File: config.mk
export PLATFORM = ihp-sg13g2
export DESIGN_NAME = nibble_serial_addsub_flat
export DESIGN_NICKNAME = d
export VERILOG_FILES = /design/src/rtl/nibble_serial_addsub_pkg.sv /design/src/rtl/nibble_serial_addsub_if.sv /design/src/rtl/nibble_serial_addsub_cla_nibble.sv /design/src/rtl/nibble_serial_addsub.sv /design/src/flat_wrapper.sv
export SDC_FILE = /design/constraint.sdc
export NUM_CORES = 1
export LEC_CHECK = 0
export ABC_AREA = 1
export BUFFER_PORTS_ARGS = -buffer_cell sg13g2_buf_2
export CORE_MARGIN = 20
export CORE_UTILIZATION = 54
export CTS_CLUSTER_DIAMETER = 80
export CTS_CLUSTER_SIZE = 6
export DETAILED_ROUTE_END_ITERATION = 7
export PLACE_DENSITY_LB_ADDON = 0.08
export REMOVE_ABC_BUFFERS = 1
export SLEW_MARGIN = 20
export SYNTH_ARGS = -nofsm -noshare
export SYNTH_HDL_FRONTEND = slang
export SYNTH_SLANG_ARGS = --single-unit
export TNS_END_PERCENT = 20
File: constraint.sdc
create_clock -name clk -period 1.4 [get_ports clk]
set_input_delay 0.14 -clock clk [delete_from_list [all_inputs] [get_ports clk]]
set_output_delay 0.14 -clock clk [all_outputs]
set_load 0.02 [all_outputs]
File: src/rtl/nibble_serial_addsub_pkg.sv
`default_nettype none
// ============================================================================
// Module   : addsub_pkg
// Purpose  : Shared definitions for the nibble-serial add/subtract unit:
//            FSM state encoding, slice width and saturation helpers.
// Ports    : none (package)
// Options  : ADDSUB_SATURATE_EN (consumer of SAT_MAX / SAT_MIN)
// Revision : 1.0 - initial release
// ============================================================================
package addsub_pkg;

    // Width of the single carry-lookahead slice that is reused every pass.
    localparam int NIBBLE_W = 4;

    // Widest operand the saturation helpers can describe.
    localparam int MAX_WIDTH = 64;

    typedef enum logic [1:0] {
        IDLE = 2'd0,
        RUN  = 2'd1,
        DONE = 2'd2
    } state_t;

    // Largest positive two's-complement value of a width-bit word (0111..1),
    // returned right-aligned in a MAX_WIDTH container.
    function automatic logic [MAX_WIDTH-1:0] SAT_MAX(input int width);
        return (MAX_WIDTH'(1) << (width - 1)) - MAX_WIDTH'(1);
    endfunction

    // Most negative two's-complement value of a width-bit word (1000..0).
    function automatic logic [MAX_WIDTH-1:0] SAT_MIN(input int width);
        return MAX_WIDTH'(1) << (width - 1);
    endfunction

endpackage : addsub_pkg
`default_nettype wire

File: src/rtl/nibble_serial_addsub_if.sv
`default_nettype none
// ============================================================================
// Module   : nibble_serial_addsub_if
// Purpose  : Operand / result handshake bundle of the nibble-serial
//            add/subtract unit.
// Signals  : in_valid/in_ready + a, b, sub      (operand side)
//            out_valid/out_ready + sum, cout, overflow (result side)
// Modports : master - operand producer / result consumer
//            slave  - the arithmetic unit
// Revision : 1.0 - initial release
// ============================================================================
interface nibble_serial_addsub_if #(
    parameter int WIDTH = 8
);
    logic             in_valid;
    logic             in_ready;
    logic [WIDTH-1:0] a;
    logic [WIDTH-1:0] b;
    logic             sub;
    logic             out_valid;
    logic             out_ready;
    logic [WIDTH-1:0] sum;
    logic             cout;
    logic             overflow;

    modport master (
        output in_valid, a, b, sub, out_ready,
        input  in_ready, out_valid, sum, cout, overflow
    );

    modport slave (
        input  in_valid, a, b, sub, out_ready,
        output in_ready, out_valid, sum, cout, overflow
    );
endinterface : nibble_serial_addsub_if
`default_nettype wire

File: src/rtl/nibble_serial_addsub_cla_nibble.sv
`default_nettype none
// ============================================================================
// Module   : cla_nibble
// Purpose  : Combinational 4-bit generate/propagate carry-lookahead adder.
// Ports    : a, b  [3:0] in  - addends
//            cin         in  - carry in
//            sum   [3:0] out - a + b + cin (low 4 bits)
//            cout        out - carry out of bit 3
//            c3          out - carry into bit 3 (for signed overflow)
// Revision : 1.0 - initial release
// ============================================================================
module cla_nibble
    import addsub_pkg::*;
(
    input  wire logic [NIBBLE_W-1:0] a,
    input  wire logic [NIBBLE_W-1:0] b,
    input  wire logic                cin,
    output logic      [NIBBLE_W-1:0] sum,
    output logic                     cout,
    output logic                     c3
);
    logic [NIBBLE_W-1:0] g;
    logic [NIBBLE_W-1:0] p;
    logic [NIBBLE_W:0]   c;

    assign g = a & b;
    assign p = a ^ b;

    // Every carry is expanded directly from cin so no ripple path exists.
    assign c[0] = cin;
    assign c[1] = g[0] | (p[0] & cin);
    assign c[2] = g[1] | (p[1] & g[0]) | (p[1] & p[0] & cin);
    assign c[3] = g[2] | (p[2] & g[1]) | (p[2] & p[1] & g[0])
                | (p[2] & p[1] & p[0] & cin);
    assign c[4] = g[3] | (p[3] & g[2]) | (p[3] & p[2] & g[1])
                | (p[3] & p[2] & p[1] & g[0])
                | (p[3] & p[2] & p[1] & p[0] & cin);

    assign sum  = p ^ c[NIBBLE_W-1:0];
    assign cout = c[4];
    assign c3   = c[3];

endmodule : cla_nibble
`default_nettype wire

File: src/rtl/nibble_serial_addsub.sv
`default_nettype none
// ============================================================================
// Module   : nibble_serial_addsub
// Purpose  : Multi-cycle signed/unsigned add/subtract of WIDTH-bit operands
//            using one 4-bit carry-lookahead slice, LSB nibble first.
//            Result appears WIDTH/4 cycles after operand acceptance.
// Ports    : clk  in  - rising-edge clock
//            rst  in  - asynchronous active-high reset
//            bus  slave modport of nibble_serial_addsub_if:
//                 in_valid/in_ready, a, b, sub     (operands)
//                 out_valid/out_ready, sum, cout, overflow (result)
// Params   : WIDTH - operand width, multiple of 4 and at least 4
// Options  : ADDSUB_SATURATE_EN - clamp an overflowed result to the signed
//            max/min; otherwise the result wraps modulo 2^WIDTH.
// Revision : 1.0 - initial release
// ============================================================================
module nibble_serial_addsub
    import addsub_pkg::*;
#(
    parameter int WIDTH = 8
) (
    input  wire logic             clk,
    input  wire logic             rst,
    nibble_serial_addsub_if.slave bus
);
    localparam int NIB   = WIDTH / NIBBLE_W;
    localparam int IDX_W = (NIB > 1) ? $clog2(NIB) : 1;
    localparam logic [IDX_W-1:0] LAST_IDX = IDX_W'(NIB - 1);

`ifdef ADDSUB_SATURATE_EN
    localparam logic [WIDTH-1:0] SAT_MAX_VAL = WIDTH'(SAT_MAX(WIDTH));
    localparam logic [WIDTH-1:0] SAT_MIN_VAL = WIDTH'(SAT_MIN(WIDTH));
`endif

    // ------------------------------------------------------------------
    // State and datapath registers
    // ------------------------------------------------------------------
    state_t             state;
    state_t             state_next;
    logic [WIDTH-1:0]   a_lat;
    logic [WIDTH-1:0]   b_lat;      // already inverted when subtracting
    logic               carry;
    logic [IDX_W-1:0]   idx;
    logic [WIDTH-1:0]   sum_q;
    logic               cout_q;
    logic               overflow_q;

    logic               in_ready_c;
    logic               out_valid_c;

    // ------------------------------------------------------------------
    // Nibble mux feeding the single adder slice
    // ------------------------------------------------------------------
    logic [NIBBLE_W-1:0] a_nibs [NIB];
    logic [NIBBLE_W-1:0] b_nibs [NIB];
    logic [NIBBLE_W-1:0] slice_a;
    logic [NIBBLE_W-1:0] slice_b;
    logic [NIBBLE_W-1:0] slice_sum;
    logic                slice_cout;
    logic                slice_c3;
    logic                slice_ovf;

    for (genvar n = 0; n < NIB; n++) begin : g_split
        assign a_nibs[n] = a_lat[n*NIBBLE_W +: NIBBLE_W];
        assign b_nibs[n] = b_lat[n*NIBBLE_W +: NIBBLE_W];
    end

    assign slice_a = a_nibs[idx];
    assign slice_b = b_nibs[idx];

    cla_nibble u_cla (
        .a    (slice_a),
        .b    (slice_b),
        .cin  (carry),
        .sum  (slice_sum),
        .cout (slice_cout),
        .c3   (slice_c3)
    );

    // Only meaningful on the MSB pass: carry into the sign bit differs
    // from carry out of it.
    assign slice_ovf = slice_c3 ^ slice_cout;

    // ------------------------------------------------------------------
    // FSM: state register
    // ------------------------------------------------------------------
    always_ff @(posedge clk or posedge rst) begin
        if (rst) begin
            state <= IDLE;
        end else begin
            state <= state_next;
        end
    end

    // ------------------------------------------------------------------
    // FSM: next state and handshake outputs
    // ------------------------------------------------------------------
    always_comb begin
        state_next  = state;
        in_ready_c  = 1'b0;
        out_valid_c = 1'b0;
        unique case (state)
            IDLE: begin
                in_ready_c = 1'b1;
                if (bus.in_valid) begin
                    state_next = RUN;
                end
            end
            RUN: begin
                if (idx == LAST_IDX) begin
                    state_next = DONE;
                end
            end
            DONE: begin
                out_valid_c = 1'b1;
                // No acceptance in this cycle: the unit returns to IDLE
                // first, which bounds throughput at NIB+2 cycles.
                if (bus.out_ready) begin
                    state_next = IDLE;
                end
            end
            default: begin
                state_next = IDLE;
            end
        endcase
    end

    // ------------------------------------------------------------------
    // Datapath
    // ------------------------------------------------------------------
    always_ff @(posedge clk or posedge rst) begin
        if (rst) begin
            a_lat      <= '0;
            b_lat      <= '0;
            carry      <= 1'b0;
            idx        <= '0;
            sum_q      <= '0;
            cout_q     <= 1'b0;
            overflow_q <= 1'b0;
        end else begin
            unique case (state)
                IDLE: begin
                    if (bus.in_valid) begin
                        // Subtraction is A + ~B + 1: invert B once here and
                        // seed the carry with the +1.
                        a_lat <= bus.a;
                        b_lat <= bus.b ^ {WIDTH{bus.sub}};
                        carry <= bus.sub;
                        idx   <= '0;
                    end
                end
                RUN: begin
                    for (int n = 0; n < NIB; n++) begin
                        if (idx == IDX_W'(n)) begin
                            sum_q[n*NIBBLE_W +: NIBBLE_W] <= slice_sum;
                        end
                    end
                    carry <= slice_cout;
                    if (idx == LAST_IDX) begin
                        idx        <= '0;
                        cout_q     <= slice_cout;
                        overflow_q <= slice_ovf;
`ifdef ADDSUB_SATURATE_EN
                        // Overflow is only possible when both effective
                        // operands share A's sign, so A's sign tells the
                        // direction of the true result. Overrides the
                        // nibble write above.
                        if (slice_ovf) begin
                            sum_q <= a_lat[WIDTH-1] ? SAT_MIN_VAL : SAT_MAX_VAL;
                        end
`endif
                    end else begin
                        idx <= idx + IDX_W'(1);
                    end
                end
                default: begin
                    // DONE: result held until the consumer takes it.
                end
            endcase
        end
    end

    assign bus.in_ready  = in_ready_c;
    assign bus.out_valid = out_valid_c;
    assign bus.sum       = sum_q;
    assign bus.cout      = cout_q;
    assign bus.overflow  = overflow_q;

endmodule : nibble_serial_addsub
`default_nettype wire

File: src/flat_wrapper.sv
// flat-port wrapper written by rule: the top's interface ports become plain ports
module nibble_serial_addsub_flat import addsub_pkg::*;
#(
    parameter int WIDTH = 8
)
  (clk, rst, bus_in_valid, bus_a, bus_b, bus_sub, bus_out_ready, bus_in_ready, bus_out_valid, bus_sum, bus_cout, bus_overflow);
  nibble_serial_addsub_if #(.WIDTH(WIDTH)) bus_i ();
  input  wire logic clk;
  input  wire logic rst;
  input wire logic [$bits(bus_i.in_valid)-1:0] bus_in_valid;
  input wire logic [$bits(bus_i.a)-1:0] bus_a;
  input wire logic [$bits(bus_i.b)-1:0] bus_b;
  input wire logic [$bits(bus_i.sub)-1:0] bus_sub;
  input wire logic [$bits(bus_i.out_ready)-1:0] bus_out_ready;
  output wire logic [$bits(bus_i.in_ready)-1:0] bus_in_ready;
  output wire logic [$bits(bus_i.out_valid)-1:0] bus_out_valid;
  output wire logic [$bits(bus_i.sum)-1:0] bus_sum;
  output wire logic [$bits(bus_i.cout)-1:0] bus_cout;
  output wire logic [$bits(bus_i.overflow)-1:0] bus_overflow;
  assign bus_i.in_valid = bus_in_valid;
  assign bus_i.a = bus_a;
  assign bus_i.b = bus_b;
  assign bus_i.sub = bus_sub;
  assign bus_i.out_ready = bus_out_ready;
  assign bus_in_ready = bus_i.in_ready;
  assign bus_out_valid = bus_i.out_valid;
  assign bus_sum = bus_i.sum;
  assign bus_cout = bus_i.cout;
  assign bus_overflow = bus_i.overflow;
  nibble_serial_addsub #(.WIDTH(WIDTH)) u_core (.clk(clk), .rst(rst), .bus(bus_i));
endmodule
# After elaboration in Yosys (flattened, before gate mapping)

Index checks and enable logic that the tools add are counted.

Bits of input ports: 21
Bits in registers: 30
Output and inout port bits: 12
Logic and storage cells: 73

Muxes and demuxes: 17
$add $sub $neg: 1
Bitwise gates (word level): 33
Reductions and logical operators: 7
Order comparisons: 1
Eq/ne operators: 5

Operators by type and width:

| cell                                                             | number |
|---|---|
| 4-bit 2-to-1 mux                                                 | 6 |
| 1-bit bitwise AND                                                | 16 |
| 1-bit bitwise OR                                                 | 10 |
| 2-bit AND reduction                                              | 4 |
| 4-bit bitwise XOR                                                | 2 |
| 8-bit bitwise XOR                                                | 1 |
| 2-bit 2-to-1 mux                                                 | 3 |
| 2-bit one-hot mux with 3 select lines                            | 1 |
| 1-bit 2-to-1 mux                                                 | 5 |
| 4-bit bitwise AND                                                | 1 |
| 2-bit != test (second input constant)                            | 2 |
| 1-bit one-hot mux with 2 select lines                            | 2 |
| 3-bit AND reduction                                              | 1 |
| 2-bit by 1-bit == test with 1-bit output (second input constant) | 1 |
| 2-bit == test (second input constant)                            | 1 |
| 2-bit greater-or-equal comparator (second input constant)        | 1 |
| 2-bit zero test                                                  | 1 |
| 2-bit by 1-bit != test with 1-bit output (second input constant) | 1 |
| 1-bit inverter with 2-bit output                                 | 1 |
| 2-bit nonzero test                                               | 1 |
| 1-bit adder (second input constant)                              | 1 |
| 1-bit inverter                                                   | 1 |
| 1-bit bitwise XOR                                                | 1 |

# Logic depth before layout (Yosys ltp)

Gate-level depths: netlist of run 1.

Depth in word-level cells: 11
Mapped depth: 13
Mapped depth without buffers: 13

# Hierarchy

Synthesis of run 1 repeated with hierarchy kept, for this count alone.

Cells, all modules: 165
Area total of the unflattened synthesis: 2752.4 um^2

Modules (own cells, without submodules):

| module               | instances | cells each | area an instance (um^2) |
|---|---|---|---|
| nibble_serial_addsub | 1         | 141        | 2516.6 |
| cla_nibble           | 1         | 24         | 235.9 |

# Worst setup path before layout of run 1

No wires, ideal clock.

Path type: reg-to-reg
Start: register u_core.idx
End: register u_core.sum_q[7] (netlist: u_core.bus.sum[7])
Arrival time: 0.983 ns
Slack: 0.291 ns
Buffers on the path: 1
Stages on the path, launching flop included: 11
Required time: 1.274 ns
Cell sequence: dfrbpq_1 inv_8 buf_16 a21oi_2 xnor2_1 nand2_1 nand2_2 nand2_2 nand2_2 xor2_1 a21oi_1

Cells in the longest elaborated chain, start to end: 10
Elaborated cells on any way between the ends: 19
Those cells by class: 6 x mux; 12 x bitwise; 1 x reduce/logical

Ends and longest elaborated chain:

| element                                                       | line                                                                         | source |
|---|---|---|
| from (decl)                                                   | nibble_serial_addsub.sv:43                                                   | `logic [IDX_W-1:0] idx;` |
| from (signal assigned)                                        | nibble_serial_addsub.sv:173                                                  | `idx <= idx + IDX_W'(1);` |
| 1-bit inverter with 2-bit output (not written as such)        | nibble_serial_addsub.sv:68, nibble_serial_addsub.sv:69                       |  |
| 4-bit 2-to-1 mux, on equally long branches (3 in series)      | nibble_serial_addsub.sv:68, nibble_serial_addsub.sv:69                       |  |
| 4-bit bitwise XOR / 4-bit bitwise AND (equally long branches) | nibble_serial_addsub_cla_nibble.sv:27, nibble_serial_addsub_cla_nibble.sv:26 |  |
| 1-bit bitwise AND, on equally long branches                   | nibble_serial_addsub_cla_nibble.sv:33, nibble_serial_addsub_cla_nibble.sv:34 |  |
| 1-bit bitwise OR, or another cell as far along                | nibble_serial_addsub_cla_nibble.sv:33                                        | `assign c[3] = g[2] \| (p[2] & g[1]) \| (p[2] & p[1] & g[0])` |
| 1-bit bitwise OR / 1-bit bitwise AND (equally long branches)  | nibble_serial_addsub_cla_nibble.sv:33, nibble_serial_addsub_cla_nibble.sv:34 |  |
| 1-bit bitwise OR                                              | nibble_serial_addsub_cla_nibble.sv:34                                        | `\| (p[2] & p[1] & p[0] & cin);` |
| 4-bit bitwise XOR                                             | nibble_serial_addsub_cla_nibble.sv:39                                        | `assign sum = p ^ c[NIBBLE_W-1:0];` |
| to (signal, indexed assignment)                               | nibble_serial_addsub.sv:155                                                  | `sum_q[n*NIBBLE_W +: NIBBLE_W] <= slice_sum;` |
| to (decl)                                                     | nibble_serial_addsub.sv:44                                                   | `logic [WIDTH-1:0] sum_q;` |

Several ways; a longest one is shown, not always the timed one. The select of a mux whose other input is x is not followed.
A chain may end at the register's enable or synchronous reset.

# Worst setup path after layout of run 1

Same ends and word-level chain as after synthesis.

==> results.toml, run 1 <==
[status]
outcome = "complete, no violations"

[cts]
root_buffer = "buf_4"
ctsHoldBuffers = 0
cts_resized = 0
cts_setup_buffers = 0
cts_max_level = 3
path_clk_slew_ns = 0.04
clock_latency_ns = 0.21
clock_sinks = 30
clockBufferDepth = 2
cts_buffers = 9
cts_tree = "done"

[yosys]
avgSynthCellArea_um2 = 17.29
synth_ff_type = "dfrbpq_1"
synth_comb_area_leader = "simple AND/OR/NAND/NOR gates"
muxShareOfSynthArea_pct = 5.380
syn_inst = 156
yosys.area_share.xor_xnor_pct = 7.532
synth-seq-cells = 30
netlist.top_cell.by_area = "dfrbpq_1"
synth_compound_area_share_pct = 9.617
yosys.area_share.simple_pct = 17.08
synth_seq_area_share_pct = 54.47
synth_area_leaders = "dfrbpq_1 (54%), nand2_1 (8.9%), o21ai_1 (7.1%)"
netlist_area_um2 = 2698
synth_top_area_share_pct = 54.47
yosysWarnings = 1
ys_types = 19

[timing]
hold_violations = 0
fin_ws_ns = 0.1671
fin_skew_ns = 0.002404
worst-slew-pin-transition_ns = 0.2356
drv_fanout = 0
max_slew_margin_pct = 90.61
grt_setup_unrepaired = "false"
fin_crit_ns = 1.233
whs_ns = 0.1058
final.setup.tns_ns = 0
setup_viol = 0
slew_violations = 0
max_freq_mhz = 811.1
fin_crit_sh_pct = 88.06

[critical_path]
cp-start-kind = "register"
crit_type = "reg -> reg"
r2r_setup_slack_ns = 0.17
cp-end-kind = "register"
r2r_cells = 8
worstPathArrival_ns = 1.32
cp.required_ns = 1.49
critPathMaxFanout = 8

[grt]
grt_pass1_vias = 1180
grt_use_total_pct = 5.223
overflow = 0
grt_max_degree = 9
grt_pass1_wl_um = 6883
antenna_found_initial = 0

[drt]
drt_wl_total_um = 4143
antenna_left = 0
drtIter0Drc = 51
dr.pass1.iters = 4
route.detailed.drc = 0
metal2Wirelength_um = 2218
via_per_inst = 5.307
dr_wl_metal3_um = 1887
avgRoutedWirePerCell_um = 20.21
dr_wl_metal4_um = 36
num_vias = 1088

[placement]
portBuffers = 32
dp.final_hpwl_um = 3378
gp_congestion = 0.4928
dpl_worst_slack_ns = 0.1756

[finish]
area_growth_pct = 16.27
fin_nets = 226
drive_gt1_share_pct = 24.39
diodes = 0
fill_cells = 221

[hold_path]
holdPathStages = 3
hp-class = "in -> reg"

[die]
die_h_um = 110.7
tap_cells = 0
row_count = 17
die_w_um = 110.7
pin_count = 33
start_util_pct = 59.91
dieArea_um2 = 12250
core-area_um2 = 4503

[power_and_ir_drop]
power_uw = 3717
p_leak_uw = 0.1044
powerDensity_nw_per_um2 = 1185
ir_worst_vdd_uv = 6502

[flow_run]
max-cap-violations = 0
[logic make-up after synthesis]
family | Yosys count
mux | 8
simple gates | 58
compound gates | 28
buf+inv | 18
xor+xnor | 14
flops | 30
[synthesized netlist by cell type (2+ instances only)]
cell,instances
a21oi_1,6
buf_1,5
dfrbpq_1,30
inv_1,11
mux2_1,8
nand2_1,33
nand2_2,5
nand2b_1,6
nand3_1,2
nor2_1,9
o21ai_1,21
xnor2_1,13
[worst max-delay path: stages (launching register included)]
cell      delay, ns
dfrbpq_1       0.30
inv_8          0.06
buf_1          0.11
o21ai_1        0.14
xnor2_1        0.16
nand2_2        0.09
nand2_2        0.04
xor2_1         0.13
a21oi_1        0.07
[cell usage in the layout (no fill, tap or decap)]
cell and instances:
nand3_1 2, xor2_1 1, o21ai_1 21, or2_1 1
a21oi_2 1, nor2_1 9, buf_1 11, buf_4 9
nor2_2 1, nor2b_1 1, mux2_1 8, inv_1 13
nand2_2 5, a21oi_1 6, xnor2_1 13, dfrbpq_1 30
inv_8 1, buf_2 33, nand2_1 33, nand2b_1 6
[path summary, 6_finish.rpt]
| check | from | endpoint |
|---|---|---|
| setup / recovery | u_core.idx | u_core.bus.sum[7] |
| hold / removal | bus_a[1] | u_core.a_lat[1] |
| setup reg to reg | u_core.idx | u_core.bus.sum[7] |
| hold reg to reg | u_core.b_lat[4] | u_core.b_lat[4] |
| max in group asynchronous | rst | u_core.a_lat[5] |
| min in group asynchronous | rst | u_core.a_lat[7] |
[per-layer routing]
layer	up-vias	share of wire (%)	track usage, %
Metal1	620	-	-
Metal5	-	0	0
Metal2	458	54	12.99
Metal3	10	46	8.468
Metal4	0	0.87	0
[final cells by class]
| type | instances | area (um2) | share of cell area [%] |
|---|---|---|---|
| Multi-Input combinational cell | 108 | 1069 | 34.07 |
| Sequential cell | 30 | 1470 | 46.85 |
| Clock inverter | 2 | 10.89 | 0.3470 |
| Clock buffer | 9 | 130.6 | 4.164 |
| Timing Repair Buffer | 44 | 379.2 | 12.09 |
| Inverter | 12 | 78.02 | 2.487 |
[stage by stage]
step	util, %	area (um2)	cells
finish	69.66	3137	205
floorplan	-	2616	150
global placement	66.52	2996	194
global route	69.66	3137	205
CTS	69.66	3137	205
detailed placement	66.52	2996	194
[sequential cells by signal (all words and copies together), names as in the netlist]
| register | count |
|---|---|
| u_core.state | 2 |
| u_core.carry | 1 |
| u_core.bus.overflow | 1 |
| u_core.bus.sum | 8 |
| u_core.idx | 1 |
| u_core.bus.cout | 1 |
| u_core.b_lat | 8 |
| u_core.a_lat | 8 |
[report_power, final]
part | switching (uW) | internal, uW
clock network | 188 | 238
registers | 163 | 1750
logic | 777 | 601
Note: power is estimated with default switching activity, not from simulation.
==> inputs of run 2 (changes only) <==
--- a/config.mk
+++ b/config.mk
@@ -8,7 +8,7 @@
 export ABC_AREA = 1
 export BUFFER_PORTS_ARGS = -buffer_cell sg13g2_buf_2
 export CORE_MARGIN = 20
-export CORE_UTILIZATION = 54
+export CORE_UTILIZATION = 55
 export CTS_CLUSTER_DIAMETER = 80
 export CTS_CLUSTER_SIZE = 6
 export DETAILED_ROUTE_END_ITERATION = 7
@@ -17,5 +17,6 @@
 export SLEW_MARGIN = 20
 export SYNTH_ARGS = -nofsm -noshare
 export SYNTH_HDL_FRONTEND = slang
+export SYNTH_HIERARCHICAL = 1
 export SYNTH_SLANG_ARGS = --single-unit
 export TNS_END_PERCENT = 20
==> run 2 against run 1 <==
Against the previous run: synthesized cell count grew 5.8%; clock power grew 2%; total power grew 0.27%; critical path depth grew 3; via count grew 6.8%; critical endpoint is now u_core/carry.
==> results.toml, run 2 <==
[critical_path]
cpPeakStageDelay_ns = 0.22
crit_family = "simple AND/OR/NAND/NOR gates"
r2r_setup_slack_ns = 0.1
cp.buffers_inverters = 1
crit_type = "reg -> reg"
cp-start-kind = "register"
worstPathArrival_ns = 1.41
crit_top_cell = "nand2_1"
path_cells = "buf_4, mux2_1, xor2_1, nand2_2, nand2_2, nand2_1, nand2_1, nand3_1, nand2_1, nand2_1, nand2_1"
critPathMaxFanout = 6
cp-end-kind = "register"
cp.required_ns = 1.50
slowest_stage = "dfrbpq_2"

[cts]
path_clk_slew_ns = 0.04
cts_setup_buffers = 0
clock_latency_ns = 0.22
cts_max_level = 3
clockBufferDepth = 2
cts_tree = "done"
cts_resized = 1
cts_buffers = 9
clock_sinks = 30
root_buffer = "buf_4"
ctsHoldBuffers = 0

[power_and_ir_drop]
switching_share_pct = 30.87
p_leak_uw = 0.1151
switching_power_uw = 1150
seqPwrFrac_pct = 50.4
power_frac_comb_pct = 37.9
power_uw = 3727
powerDensity_nw_per_um2 = 1168
ir_worst_vdd_uv = 12020
p_int_uw = 2576
p_clk_share_pct = 11.7

[die]
dieArea_um2 = 12260
die_h_um = 110.7
start_util_pct = 57.33
die_w_um = 110.7
row_count = 18
pin_count = 33
core-area_um2 = 4801
tap_cells = 0

[timing]
whs_ns = 0.09462
setup_viol = 0
max_freq_mhz = 768.1
slew_violations = 0
fin_skew_ns = 0.002327
drv_fanout = 0
final.setup.tns_ns = 0
worst-slew-pin-transition_ns = 0.2246
max_slew_margin_pct = 91.04
fin_crit_sh_pct = 93.00
grt_setup_unrepaired = "false"
fin_crit_ns = 1.302
hold_violations = 0

[yosys]
synth_area_leaders = "dfrbpq_1 (53%), nand2_1 (12%), o21ai_1 (9.2%)"
yosysWarnings = 5
syn_inst = 165
netlist.top_cell.by_area = "dfrbpq_1"
synth-seq-cells = 30
netlist_area_um2 = 2752
avgSynthCellArea_um2 = 16.68
ys_types = 17
synth_ff_type = "dfrbpq_1"
synth_most_common_cell = "nand2_1"
synth_seq_area_share_pct = 53.39
synth_top_area_share_pct = 53.39
synth_common_cells = "nand2_1 (44), dfrbpq_1 (30), o21ai_1 (28)"

[hold_path]
hp-class = "in -> reg"

[grt]
overflow = 0
grt_max_degree = 9
grt_pass1_vias = 1213
grt_pass1_wl_um = 7178
antenna_found_initial = 0
grt_use_total_pct = 5.444

[flow_run]
max-cap-violations = 0

[finish]
diodes = 0
fill_cells = 267
stdcell_area_um2 = 3192
area_growth_pct = 15.95
mostFrequentLayoutCells = "nand2_1 (44), buf_2 (33), dfrbpq_1 (29), o21ai_1 (28), inv_1 (20)"
final_common_cell = "nand2_1"
drive_gt1_share_pct = 25.23
finalNonFillerCells = 214
fin_nets = 235

[drt]
drt_wl_total_um = 4307
num_vias = 1162
route.detailed.drc = 0
drtIter0Drc = 47
avgRoutedWirePerCell_um = 20.13
via_per_inst = 5.430
dr.pass1.iters = 5
antenna_left = 0

[placement]
postPlaceCellArea_um2 = 3041
dp.final_hpwl_um = 3378
portBuffers = 32
gp_congestion = 0.5321
dp.cells = 203

[status]
outcome = "complete, no violations"
[run 2: cell count changes after synthesis, moves of 2 or more]
cell,previous run,this run
a21oi_1,6,0
buf_1,5,0
buf_4,0,4
inv_1,11,18
nand2_1,33,44
nand2b_1,6,1
nor2_1,9,1
nor2_2,1,3
o21ai_1,21,28
xnor2_1,13,10
xor2_1,1,5
[run 2: stage by stage]
stage / utilization, % / setup WS, ns
finish: 66.48 / 0.09802
global route: 66.48 / 0.005205
CTS: 66.33 / 0.02591
detailed placement: 63.34 / -0.01893
global placement: 63.34 / 0.07706
floorplan: - / 0.1139
[run 2: worst reg2reg max path: stages, from the launching register on]
cell	delay, ns
dfrbpq_2	0.22
buf_4	0.13
mux2_1	0.18
xor2_1	0.15
nand2_2	0.09
nand2_2	0.05
nand2_1	0.06
nand2_1	0.08
nand3_1	0.10
nand2_1	0.05
nand2_1	0.05
nand2_1	0.03
[run 2: cell families after synthesis]
logic type / count (synthesis) / synth area share (%)
and+or+nand+nor: 59 / 17.07
DFF: 30 / 53.39
AOI/OAI and AO/OA: 28 / 9.229
buffers and inverters: 25 / 7.119
xor gates and xnor gates: 15 / 7.910
muxes: 8 / 5.274
[run 2: power by group through the flow]
| stage | Combinational [uW] | Sequential (uW) | Clock, uW |
|---|---|---|---|
| final | 1410 | 1880 | 434 |
| after global routing | 1590 | 1910 | 482 |
| after CTS | 1420 | 1880 | 446 |
| after detailed placement | 1410 | 1890 | 0 |
| after global placement | 1360 | 1890 | 0 |
| after floorplan | 982 | 1930 | 0 |
[run 2: layout make-up]
class,instances,area (um2),share of cell area [%]
clock buffer,9,130.6,4.093
clock inverter,2,10.89,0.3411
inverter,19,105.2,3.297
multi-input combinational,110,1087,34.05
sequential,30,1471,46.11
timing repair buffer,44,386.5,12.11
[run 2: path summary, 6_finish.rpt]
check,startpoint,to,depth (start not counted)
setup / recovery,u_core/idx,u_core/carry,11
hold / removal,bus_a[5],u_core/a_lat[5],3
setup reg to reg,u_core/idx,u_core/carry,11
hold reg to reg,u_core/b_lat[3],u_core/b_lat[3],2
max in group asynchronous,rst,u_core/bus.sum[2],3
min in group asynchronous,rst,u_core/carry,2
[run 2: routing by layer]
metal / GRT usage [%] / wire [um]
Metal2: 13.68 / 2261
Metal3: 8.739 / 1997
Metal4: 0 / 48
Metal5: 0 / 0
==> inputs of run 3 (changes only) <==
--- a/config.mk
+++ b/config.mk
@@ -5,7 +5,6 @@
 export SDC_FILE = /design/constraint.sdc
 export NUM_CORES = 1
 export LEC_CHECK = 0
-export ABC_AREA = 1
 export BUFFER_PORTS_ARGS = -buffer_cell sg13g2_buf_2
 export CORE_MARGIN = 20
 export CORE_UTILIZATION = 55
==> run 3 against run 2 <==
Against the previous run: register-to-register slack got worse by 0.03 ns; design area rose by 4.5%; non-clock buffer count rose by 7; critical path type unchanged; fmax down 2.6%; worst setup slack got worse by 0.035 ns.
==> results.toml, run 3 <==
[placement]
dpl_worst_slack_ns = -0.006658
dp.final_hpwl_um = 3347
dp.cells = 168
portBuffers = 32
gp_congestion = 0.5035

[grt]
grt_use_total_pct = 5.232
overflow = 0
grt_max_degree = 9
grt_pass1_vias = 1145
antenna_found_initial = 0
grt_pass1_wl_um = 7056

[yosys]
synth-seq-cells = 30
netlist.top_cell.by_area = "dfrbpq_1"
syn_inst = 125
synth_seq_area_share_pct = 53.36
avgSynthCellArea_um2 = 22.03
synth_common_cells = "dfrbpq_1 (30), mux2_1 (27), xor2_1 (10)"
synth_area_leaders = "dfrbpq_1 (53%), mux2_1 (18%), xor2_1 (5.3%)"
synth_top_area_share_pct = 53.36
synth_ff_type = "dfrbpq_1"
netlist_area_um2 = 2754
yosysWarnings = 5
synth_most_common_cell = "dfrbpq_1"
ys_types = 23

[finish]
final_common_cell = "buf_2"
finalNonFillerCells = 183
area_growth_pct = 21.15
drive_gt1_share_pct = 33.33
diodes = 0
mostFrequentLayoutCells = "buf_2 (33), dfrbpq_1 (29), mux2_1 (26), buf_1 (16)"
fin_nets = 204

[cts]
root_buffer = "buf_4"
clockBufferDepth = 2
cts_tree = "done"
path_clk_slew_ns = 0.04
clock_latency_ns = 0.21
cts_buffers = 9
cts_max_level = 3
clock_sinks = 30

[die]
tap_cells = 0
pin_count = 33
die_w_um = 110.8
dieArea_um2 = 12270
start_util_pct = 57.37
core-area_um2 = 4801
row_count = 18
die_h_um = 110.8

[timing]
worst-slew-pin-transition_ns = 0.2309
fin_crit_sh_pct = 95.47
setup_viol = 0
fin_crit_ns = 1.337
fin_skew_ns = 0.004406
hold_violations = 0
drv_fanout = 0
fin_ws_ns = 0.06345
slew_violations = 0
max_freq_mhz = 748.2
max_slew_margin_pct = 90.79

[drt]
drtIter0Drc = 45
dr_wl_metal3_um = 1923
route.detailed.drc = 0
drt_wl_total_um = 4210
dr_wl_metal4_um = 36
num_vias = 1039
metal2Wirelength_um = 2250
dr.pass1.iters = 4
antenna_left = 0
via_per_inst = 5.678
avgRoutedWirePerCell_um = 23.01

[critical_path]
worstPathArrival_ns = 1.42
cp-end-kind = "register"
critPathMaxFanout = 6
crit_type = "reg -> reg"
cp.required_ns = 1.48
cp-start-kind = "register"

[hold_path]
hp-class = "in -> reg"

[flow_run]
max-cap-violations = 0

[status]
outcome = "complete, no violations"
[run 3: logic make-up after synthesis]
logic type	synth area share, %
flip-flops	53.36
XOR/XNOR	8.959
buffers and inverters	2.240
AO/OA/AOI/OAI	4.874
multiplexers	22.13
AND/OR/NAND/NOR	8.432
[run 3: path summary, 6_finish.rpt]
check / startpoint / to / slack (ns) / cells past startpoint
max: u_core/idx / u_core/bus.overflow / 0.06 / 7
min: bus_out_ready / u_core/state[1] / 0.11 / 3
max reg2reg: u_core/idx / u_core/bus.overflow / 0.06 / 7
min reg2reg: u_core/bus.overflow / u_core/bus.overflow / 0.29 / 2
max in group asynchronous: rst / u_core/bus.sum[3] / 0.77 / 4
min in group asynchronous: rst / u_core/b_lat[0] / 0.23 / 2
[run 3: per-layer routing]
layer,part of all wire [%],GRT usage (%),vias to the layer above
Metal2,53,13.20,450
Metal1,-,-,578
Metal5,0,0,-
Metal3,46,8.358,11
Metal4,0.86,0,0
[run 3: cell type report]
class                   count  area, um2
inverters                   3      16.33
clock inverters             2      10.89
multi-input cells          88       1254
fillers                   213       1464
repair buffers             51      453.6
flip-flops and latches     30       1471
clock buffers               9      130.6
[run 3: timing repair]
item                       CTS  global route
setup buffers                0             4
hold buffers                 0             0
resized for setup            2             4
pin swaps                    0             4
setup endpoints to repair    2             5
[run 3: per-stage QoR]
stage / hold WS (ns) / setup TNS [ns] / util [%] / instance area, um2
after floorplan: 0.2510 / -0.02898 / - / 2709
after global placement: 0.2774 / 0 / 65.27 / 3133
after detailed placement: 0.2819 / -0.007552 / 65.27 / 3133
after CTS: 0.1074 / 0 / 68.41 / 3284
after global routing: 0.1084 / -0.004741 / 69.50 / 3337
final: 0.1102 / 0 / 69.50 / 3337
[run 3: worst max-delay path, stage by stage, from the launching register on]
cell	delay [ns]
dfrbpq_2	0.22
mux2_2	0.20
o21ai_1	0.18
a21oi_2	0.13
nor4_1	0.20
nor3_2	0.10
xnor2_1	0.10
o21ai_1	0.08
Power of run 3 is not shown: default switching activity piles up to over one toggle a cycle in this logic, so the estimate is an artifact.
